`config.mk`:
```
export PLATFORM = ihp-sg13g2
export DESIGN_NAME = vc_pipe_queue_flat
export DESIGN_NICKNAME = d
export VERILOG_FILES = /design/src/rtl/vc_queue_pkg.sv /design/src/rtl/vc_pipe_queue_if.sv /design/src/rtl/vc_queue_ctrl.sv /design/src/rtl/vc_pipe_queue.sv /design/src/flat_wrapper.sv
export SDC_FILE = /design/constraint.sdc
export NUM_CORES = 1
export LEC_CHECK = 0
export BUFFER_PORTS_ARGS = -buffer_cell sg13g2_buf_2
export CAP_MARGIN = 5
export CORE_ASPECT_RATIO = 0.9
export CORE_MARGIN = 25
export CORE_UTILIZATION = 30
export DETAILED_ROUTE_END_ITERATION = 12
export MAX_ROUTING_LAYER = Metal4
export PLACE_DENSITY = 0.56
export SYNTH_ARGS = -nofsm -noshare
export SYNTH_HDL_FRONTEND = slang
export SYNTH_HIERARCHICAL = 1
export SYNTH_SLANG_ARGS = --single-unit
```
`constraint.sdc`:
```
create_clock -name clk -period 1.39 [get_ports clk]
set_input_delay 0 -clock clk [delete_from_list [all_inputs] [get_ports clk]]
set_output_delay 0 -clock clk [all_outputs]
set_load 0.02 [all_outputs]
```
`src/rtl/vc_queue_pkg.sv`:
```
// Shared sizing helpers for the pipelined valid/ready queue.
package vc_queue_pkg;

    function automatic int clog2(input int v);
        int r;
        r = 0;
        while ((1 << r) < v) r++;
        return r;
    endfunction

    localparam int DEPTH_DEF = 4;
    localparam int PTR_W_DEF = clog2(DEPTH_DEF);
    localparam int CNT_W_DEF = clog2(DEPTH_DEF + 1);

endpackage

```
`src/rtl/vc_pipe_queue_if.sv`:
```
// Enqueue/dequeue handshake bundle; the queue is the slave, the producer/consumer side the master.
interface vc_pipe_queue_if #(
    parameter int W     = 32,
    parameter int DEPTH = 4
) ();
    import vc_queue_pkg::*;
    localparam int CW = clog2(DEPTH + 1);

    logic          enq_val_p;
    logic          enq_rdy_p;
    logic [W-1:0]  enq_bits_p;
    logic          deq_val_p;
    logic          deq_rdy_p;
    logic [W-1:0]  deq_bits_p;
    logic [CW-1:0] count_p;

    modport slave (
        input  enq_val_p, enq_bits_p, deq_rdy_p,
        output enq_rdy_p, deq_val_p, deq_bits_p, count_p
    );

    modport master (
        output enq_val_p, enq_bits_p, deq_rdy_p,
        input  enq_rdy_p, deq_val_p, deq_bits_p, count_p
    );
endinterface

```
`src/rtl/vc_queue_ctrl.sv`:
```
// Pointer/occupancy control: owns rd/wr pointers and count, derives rdy/val and the storage write enable.
module vc_queue_ctrl
    import vc_queue_pkg::*;
#(
    parameter int DEPTH = 4,
    parameter int PW    = clog2(DEPTH),
    parameter int CW    = clog2(DEPTH + 1)
) (
    input  logic          clk,
    input  logic          resetn_p,
    input  logic          enq_val,
    input  logic          deq_rdy,
    output logic          enq_rdy,
    output logic          deq_val,
    output logic          wr_en,
    output logic [PW-1:0] wr_ptr,
    output logic [PW-1:0] rd_ptr,
    output logic [CW-1:0] count
);
    logic [PW-1:0] wr_ptr_q, wr_ptr_d;
    logic [PW-1:0] rd_ptr_q, rd_ptr_d;
    logic [CW-1:0] count_q, count_d;
    logic          enq_fire, deq_fire;

    // Readiness comes only from registered count (plus reset), never from deq_rdy.
    assign enq_rdy  = (count_q != CW'(DEPTH)) && resetn_p;
    assign deq_val  = (count_q != '0);
    assign enq_fire = enq_val && enq_rdy;
    assign deq_fire = deq_val && deq_rdy;

    always_comb begin
        wr_ptr_d = wr_ptr_q;
        rd_ptr_d = rd_ptr_q;
        count_d  = count_q;
        if (enq_fire) wr_ptr_d = wr_ptr_q + PW'(1);
        if (deq_fire) rd_ptr_d = rd_ptr_q + PW'(1);
        case ({enq_fire, deq_fire})
            2'b10:   count_d = count_q + CW'(1);
            2'b01:   count_d = count_q - CW'(1);
            default: count_d = count_q;
        endcase
    end

    always_ff @(posedge clk) begin
        if (!resetn_p) begin
            wr_ptr_q <= '0;
            rd_ptr_q <= '0;
            count_q  <= '0;
        end else begin
            wr_ptr_q <= wr_ptr_d;
            rd_ptr_q <= rd_ptr_d;
            count_q  <= count_d;
        end
    end

    assign wr_en  = enq_fire;
    assign wr_ptr = wr_ptr_q;
    assign rd_ptr = rd_ptr_q;
    assign count  = count_q;
endmodule

```
`src/rtl/vc_pipe_queue.sv`:
```
// Valid/ready FIFO without enq->deq bypass: control sub-block plus an unreset DEPTH x W register file.
module vc_pipe_queue
    import vc_queue_pkg::*;
#(
    parameter int W     = 32,
    parameter int DEPTH = 4
) (
    input  logic            clk,
    input  logic            resetn_p,
    vc_pipe_queue_if.slave  q
);
    localparam int PW = clog2(DEPTH);
    localparam int CW = clog2(DEPTH + 1);

    logic          wr_en;
    logic [PW-1:0] wr_ptr, rd_ptr;
    logic [CW-1:0] count;
    logic [W-1:0]  mem_q [DEPTH];
    logic [W-1:0]  mem_d [DEPTH];

    vc_queue_ctrl #(.DEPTH(DEPTH), .PW(PW), .CW(CW)) u_ctrl (
        .clk      (clk),
        .resetn_p (resetn_p),
        .enq_val  (q.enq_val_p),
        .deq_rdy  (q.deq_rdy_p),
        .enq_rdy  (q.enq_rdy_p),
        .deq_val  (q.deq_val_p),
        .wr_en    (wr_en),
        .wr_ptr   (wr_ptr),
        .rd_ptr   (rd_ptr),
        .count    (count)
    );

    always_comb begin
        mem_d = mem_q;
        if (wr_en) mem_d[wr_ptr] = q.enq_bits_p;
    end

    // Payload storage is deliberately left out of reset; count/pointers make stale data invisible.
    always_ff @(posedge clk) begin
        mem_q <= mem_d;
    end

    assign q.deq_bits_p = mem_q[rd_ptr];
    assign q.count_p    = count;
endmodule

```
`src/flat_wrapper.sv`:
```
// flat-port wrapper written by rule: the top's interface ports become plain ports
module vc_pipe_queue_flat import vc_queue_pkg::*;
#(
    parameter int W     = 32,
    parameter int DEPTH = 4
)
  (clk, resetn_p, q_enq_val_p, q_enq_bits_p, q_deq_rdy_p, q_enq_rdy_p, q_deq_val_p, q_deq_bits_p, q_count_p);
  vc_pipe_queue_if #(.W(W), .DEPTH(DEPTH)) q_i ();
  input  logic clk;
  input  logic resetn_p;
  input wire logic [$bits(q_i.enq_val_p)-1:0] q_enq_val_p;
  input wire logic [$bits(q_i.enq_bits_p)-1:0] q_enq_bits_p;
  input wire logic [$bits(q_i.deq_rdy_p)-1:0] q_deq_rdy_p;
  output wire logic [$bits(q_i.enq_rdy_p)-1:0] q_enq_rdy_p;
  output wire logic [$bits(q_i.deq_val_p)-1:0] q_deq_val_p;
  output wire logic [$bits(q_i.deq_bits_p)-1:0] q_deq_bits_p;
  output wire logic [$bits(q_i.count_p)-1:0] q_count_p;
  assign q_i.enq_val_p = q_enq_val_p;
  assign q_i.enq_bits_p = q_enq_bits_p;
  assign q_i.deq_rdy_p = q_deq_rdy_p;
  assign q_enq_rdy_p = q_i.enq_rdy_p;
  assign q_deq_val_p = q_i.deq_val_p;
  assign q_deq_bits_p = q_i.deq_bits_p;
  assign q_count_p = q_i.count_p;
  vc_pipe_queue #(.W(W), .DEPTH(DEPTH)) u_core (.clk(clk), .resetn_p(resetn_p), .q(q_i));
endmodule
```
==> summary.txt, run 1 <==
Placed design
  • Placer Congestion: 0.581
  • Port bufs: 72
  • HPWL Detailed: 14800 µm
  • Pre-CTS WS: 0.0913 ns

Global route
  • Grt ovf: 0
  • Number of global-route vias before repair: 4337
  • Initial antenna violation count: 0
  • Gr usage total: 6.45%
  • Largest net degree at the start of global routing: 17
  • First-pass GRT wire length: 31300 µm

Power and ir drop
  • Peak VDD IR: 14.5 mV
  • Pwr/cell area: 922 mW/mm²
  • Leak: 1420 nW

Yosys
  • Flops & latches, synth: 135
  • Sequential element share of the synthesized area: 59.6%
  • Cells after Synth: 375
  • Cell Area, Synth: 0.0111 mm²
  • Yosys cell types: 31
  • Syn avg cell area: 29.6 µm²
  • Number of synthesis warnings: 5

Die
  • DIE WIDTH: 253 µm
  • Die Area: 0.0587 mm²
  • Boundary Pins: 73
  • Tap cells: 0
  • Die H: 232 µm
  • CORE AREA: 0.0359 mm²
  • FP Rows: 47
  • Initial core utilization: 30.9%

Clocking
  • Num CTS Buffers: 49
  • Root Driver: buf_8
  • CTS tree: done
  • Clock sink count: 135
  • Post-CTS setup buffer count: 0
  • H-tree Lvls: 5
  • Clk pin slew, worst setup/hold paths: 0.03 ns
  • Clk buf depth: 3
  • Clock insertion delay at the later pin of the skew report: 0.38 ns

Detailed routing
  • WL Metal3: 9130 µm
  • Metal2 wire length: 11000 µm
  • DR iter-0 viols: 101
  • Top Metal Used: Metal4
  • DR WL/cell: 29.1 µm
  • DRT Wirelength: 20200 µm
  • Antenna-violating nets left: 0
  • Via count: 3674
  • Drt pass-1 iters: 4
  • DRC viols: 0
  • Vias per cell: 5.31
  • Routed wl Metal4: 13 µm

STA
  • Slew Limit Fails: 0
  • Tmin final: 1.32 ns
  • Setup_tns: 0 ns
  • Final Skew: 0.00952 ns
  • Slew margin rel.: 90.6%
  • Pins over their fanout limit: 1
  • F_max: 756 MHz
  • # setup viols final: 0
  • Final Hold Viols: 0
  • RSZ-0062 raised after global routing: yes
  • Least-Margin Pin Slew: 0.236 ns
  • Tcrit/Tclk final: 95.1%
  • Final worst slack: 0.0677 ns

Critical path
  • Crit path largest cell delay: 0.27 ns
  • Critical path, cell by cell: buf_4, buf_4, mux4_1, buf_2
  • Worst setup EP type: primary output
  • Critical Path Source Type: register
  • Critical path class: reg -> out
  • CP dominant cell by count: buf_4
  • Crit path DAT: 1.32 ns
  • Worst path top cell family by delay: buffers and inverters
  • Buf+Inv Stages, Crit Path: 3
  • Critical Path Fanout Max: 8
  • Worst endpoint required time: 1.39 ns
  • Slowest-stage cell, CP: mux4_1

Final layout
  • Nets: 723
  • Final core utilization: 41.7%
  • Layout cell share with drive strength beyond 1: 23.3%
  • Diodes inserted: 0
  • Most frequent cells in the layout: dfrbpq_1, tiehi, mux2_1
  • Layout fillers: 2118
  • Layout area overhead: 34.9%

Status
  • Failing checks: max-fanout violations
  • Status: finished with violations

Worst hold path
  • Hold crit path type: in -> reg

Job
  • Max-cap violations: 0
where the power goes:
group / switching, mW / internal [mW]
clock: 1.43 / 3.42
combinational: 0.649 / 1.08
sequential: 0.402 / 6.81
metrics by stage:
stage               instance area (µm²)  hold WS, ns  power (mW)  cells
floorplan                         12100       0.0938        8.35    508
global placement                  12800        0.204        8.88    600
detailed placement                12800        0.204        8.95    600
CTS                               15000        0.183        13.9    692
global route                      15000        0.165        14.3    692
finish                            15000        0.209        13.8    692
layer usage:
| metal | track usage (%) | vias up |
|---|---|---|
| Metal1 | - | 2029 |
| Metal5 | - | - |
| Metal4 | 0 | 0 |
| Metal3 | 7.77 | 6 |
| Metal2 | 11.2 | 1639 |
cell families after synthesis:
family | count (synthesis) | synth area share (%)
multiplexers | 162 | 32.3
flip-flops | 135 | 59.6
buffers and inverters | 33 | 3.84
AND/OR/NAND/NOR | 29 | 2.81
AO/OA/AOI/OAI | 14 | 1.28
other | 2 | 0.131
worst reg2reg max path, delay by kind of cell, from the launching register on:
kind,cells,stage delay [ns]
DFF,1,0.18
and+or+nand+nor,2,0.23
AOI/OAI and AO/OA,1,0.10
buffers and inverters,3,0.67
registers in the layout, summed over array words and instances, names as in the netlist:
signal	count
u_core/mem_q	128
u_core/u_ctrl/count	3
u_core/u_ctrl/rd_ptr	2
u_core/u_ctrl/wr_ptr	2
synthesized netlist by cell type (all sizes together):
master / count / area share (%)
inv: 9 / 0.54
mux2: 130 / 21
nor3: 3 / 0.44
or3: 2 / 0.23
nor2: 5 / 0.36
and4: 2 / 0.28
nand2: 4 / 0.26
nand2b: 2 / 0.16
nand3b: 1 / 0.11
a21oi: 6 / 0.49
o21ai: 4 / 0.33
a22oi: 1 / 0.098
dfrbpq: 135 / 60
tiehi: 2 / 0.13
and2: 2 / 0.16
nand3: 4 / 0.33
mux4: 32 / 11
a221oi: 1 / 0.13
buf: 24 / 3.3
nor2b: 3 / 0.28
nor4: 1 / 0.20
a21o: 2 / 0.23
area by class of cell:
cell class	count	area (µm²)	share of cell area (%)
repair buffers	152	1730	11.6
clock buffers	49	1500	10.1
flip-flops and latches	135	6610	44.2
multi-input cells	205	4040	27.0
tie cells	135	980	6.55
inverters	9	59.9	0.400
clock inverters	7	38.1	0.255
repair_timing:
item / CTS / global route
endpoints found under the hold margin: 135 / 0
hold buffers: 36 / 0
gates resized for setup: 1 / 2
setup endpoints to repair: 8 / 14
path summary, 6_finish.rpt:
| check | cells after the start | from | end | slack (ns) |
|---|---|---|---|---|
| worst max-delay path | 4 | u_core/u_ctrl/rd_ptr[0]$_SDFFE_PN0P_ | q_deq_bits_p[20] | 0.07 |
| worst min-delay path | 3 | q_enq_bits_p[12] | u_core/mem_q[76]$_DFFE_PP_ | 0.21 |
| worst max register to register | 6 | u_core/u_ctrl/count[0]$_SDFFE_PN0P_ | u_core/u_ctrl/count[0]$_SDFFE_PN0P_ | 0.09 |
| worst min register to register | 1 | u_core/mem_q[112]$_DFFE_PP_ | u_core/mem_q[112]$_DFFE_PP_ | 0.31 |
Note: power is estimated with default switching activity, not from simulation.
==> inputs of run 2 (changes only) <==
--- a/config.mk
+++ b/config.mk
@@ -11,7 +11,6 @@
 export CORE_MARGIN = 25
 export CORE_UTILIZATION = 30
 export DETAILED_ROUTE_END_ITERATION = 12
-export MAX_ROUTING_LAYER = Metal4
 export PLACE_DENSITY = 0.56
 export SYNTH_ARGS = -nofsm -noshare
 export SYNTH_HDL_FRONTEND = slang
==> summary.txt, run 2 (synthesis results as in run 1) <==
Status
  • Status: finished with violations
  • Failing checks: max-fanout violations

Critical path
  • Crit path DAT: 1.55 ns
  • R2R Path End: u_core/u_ctrl/count[0]$_SDFFE_PN0P_
  • Worst path top cell family by delay: buffers and inverters
  • Worst R2R Path Depth: 6
  • Crit path largest cell delay: 0.36 ns
  • Worst setup EP type: register
  • Slowest-stage cell, CP: dlygate4sd3_1
  • Critical path class: reg -> reg
  • Critical Path Source Type: register
  • Critical Path Fanout Max: 7
  • CP dominant cell by count: buf_1
  • R2r startpoint: u_core/u_ctrl/count[0]$_SDFFE_PN0P_
  • Buf+Inv Stages, Crit Path: 3
  • Worst endpoint required time: 1.64 ns
  • Worst reg2reg setup slack: 0.09 ns
  • Critical path, cell by cell: buf_1, buf_1, nor2_1, o21ai_1, and4_1, dlygate4sd3_1

STA
  • Final Skew: 0.00868 ns
  • Tcrit/Tclk final: 93.5%
  • Setup_tns: 0 ns
  • Slew Limit Fails: 0
  • # setup viols final: 0
  • Pins over their fanout limit: 1
  • RSZ-0062 raised after global routing: no
  • Min Hold Slack: 0.210 ns
  • Tmin final: 1.30 ns
  • Slew margin rel.: 90.9%
  • Final worst slack: 0.0903 ns
  • F_max: 769 MHz
  • Least-Margin Pin Slew: 0.228 ns
  • Final Hold Viols: 0

Final layout
  • Layout cell share with drive strength beyond 1: 23.4%
  • Most frequent cells in the layout: dfrbpq_1, tiehi, mux2_1
  • Nets: 723
  • Largest register FFs: 128
  • Final core utilization: 41.7%
  • Layout area overhead: 35.1%
  • Post-layout instance area: 0.0150 mm²
  • Diodes inserted: 0
  • Fin cells: 692
  • Largest reg by FF count: u_core/mem_q

Placed design
  • Area after DPL: 0.0128 mm²
  • Placer Congestion: 0.473
  • Port bufs: 72
  • HPWL Detailed: 14800 µm
  • Pre-CTS WS: 0.0913 ns
  • DP Cell Count: 600

Die
  • Boundary Pins: 73
  • Die H: 232 µm
  • DIE WIDTH: 253 µm
  • Initial core utilization: 30.9%
  • FP Rows: 47
  • CORE AREA: 0.0359 mm²
  • Die Area: 0.0587 mm²
  • Tap cells: 0

Global route
  • Number of global-route vias before repair: 4324
  • Initial antenna violation count: 0
  • Grt ovf: 0
  • Gr usage total: 4.65%
  • First-pass GRT wire length: 31100 µm
  • Largest net degree at the start of global routing: 17

Power and ir drop
  • Leak: 1420 nW
  • Pwr/cell area: 921 mW/mm²
  • Peak VDD IR: 14.6 mV
  • Tot Pwr: 13.8 mW

Clocking
  • Num CTS Buffers: 49
  • Clock sink count: 135
  • Clk buf depth: 3
  • Root Driver: buf_8
  • Clock insertion delay at the later pin of the skew report: 0.37 ns
  • H-tree Lvls: 5
  • CTS tree: done
  • Clk pin slew, worst setup/hold paths: 0.03 ns

Detailed routing
  • DR WL/cell: 29.2 µm
  • Drt pass-1 iters: 5
  • WL Metal3: 9110 µm
  • DRT Wirelength: 20200 µm
  • Antenna-violating nets left: 0
  • Via count: 3665
  • Vias per cell: 5.30
  • DRC viols: 0
  • Metal2 wire length: 11000 µm
  • Routed wl Metal4: 57 µm
  • Top Metal Used: Metal4
  • DR iter-0 viols: 87

Worst hold path
  • Hold endpoint: u_core/mem_q[76]$_DFFE_PP_
  • Hold Crit Start: q_enq_bits_p[12]
  • Hold crit path type: in -> reg
  • Worst hold path stage count: 3

Job
  • Max-cap violations: 0
## run 2: worst max path at each step
stage | startpoint | to | depth (start not counted)
floorplan | u_core/u_ctrl/count[1]$_SDFFE_PN0P_ | u_core/mem_q[100]$_DFFE_PP_ | 7
global placement | u_core/u_ctrl/count[0]$_SDFFE_PN0P_ | u_core/mem_q[34]$_DFFE_PP_ | 7
detailed placement | u_core/u_ctrl/count[1]$_SDFFE_PN0P_ | u_core/mem_q[102]$_DFFE_PP_ | 8
CTS | u_core/u_ctrl/rd_ptr[0]$_SDFFE_PN0P_ | q_deq_bits_p[20] | 4
global route | u_core/u_ctrl/count[0]$_SDFFE_PN0P_ | u_core/u_ctrl/count[0]$_SDFFE_PN0P_ | 6
finish | u_core/u_ctrl/count[0]$_SDFFE_PN0P_ | u_core/u_ctrl/count[0]$_SDFFE_PN0P_ | 6
## run 2: final cells by class
cell class	count	area [µm²]
Timing Repair Buffer	152	1750
Inverter	9	59.9
Tie cell	135	980
Fill cell	2115	20900
Multi-Input combinational cell	205	4040
Sequential cell	135	6610
Clock buffer	49	1500
Clock inverter	7	38.1
## run 2: report_power, final
part	internal (mW)	total, mW	switching, mW
Combinational	1.08	1.74	0.652
Sequential	6.81	7.22	0.401
Clock	3.42	4.84	1.42
## run 2: per-layer routing
layer | track usage [%] | vias up
Metal5 | 0 | -
Metal2 | 11.2 | 1629
Metal4 | 0 | 0
Metal1 | - | 2027
Metal3 | 7.78 | 9
## run 2: worst reg2reg max path: cells and delay by family (launching register included)
kind | cells | stage delay, ns
and+or+nand+nor | 2 | 0.23
buffers and inverters | 3 | 0.67
AOI/OAI and AO/OA | 1 | 0.10
DFF | 1 | 0.18
## run 2: what timing repair did
action | 4_1_cts | 5_1_grt
gates cloned | 0 | 0
hold endpoints to repair | 135 | 0
setup buffers | 0 | 0
hold buffers | 36 | 0
pin swaps | 0 | 0
gates resized for setup | 1 | 5
endpoints found under the setup margin | 8 | 13
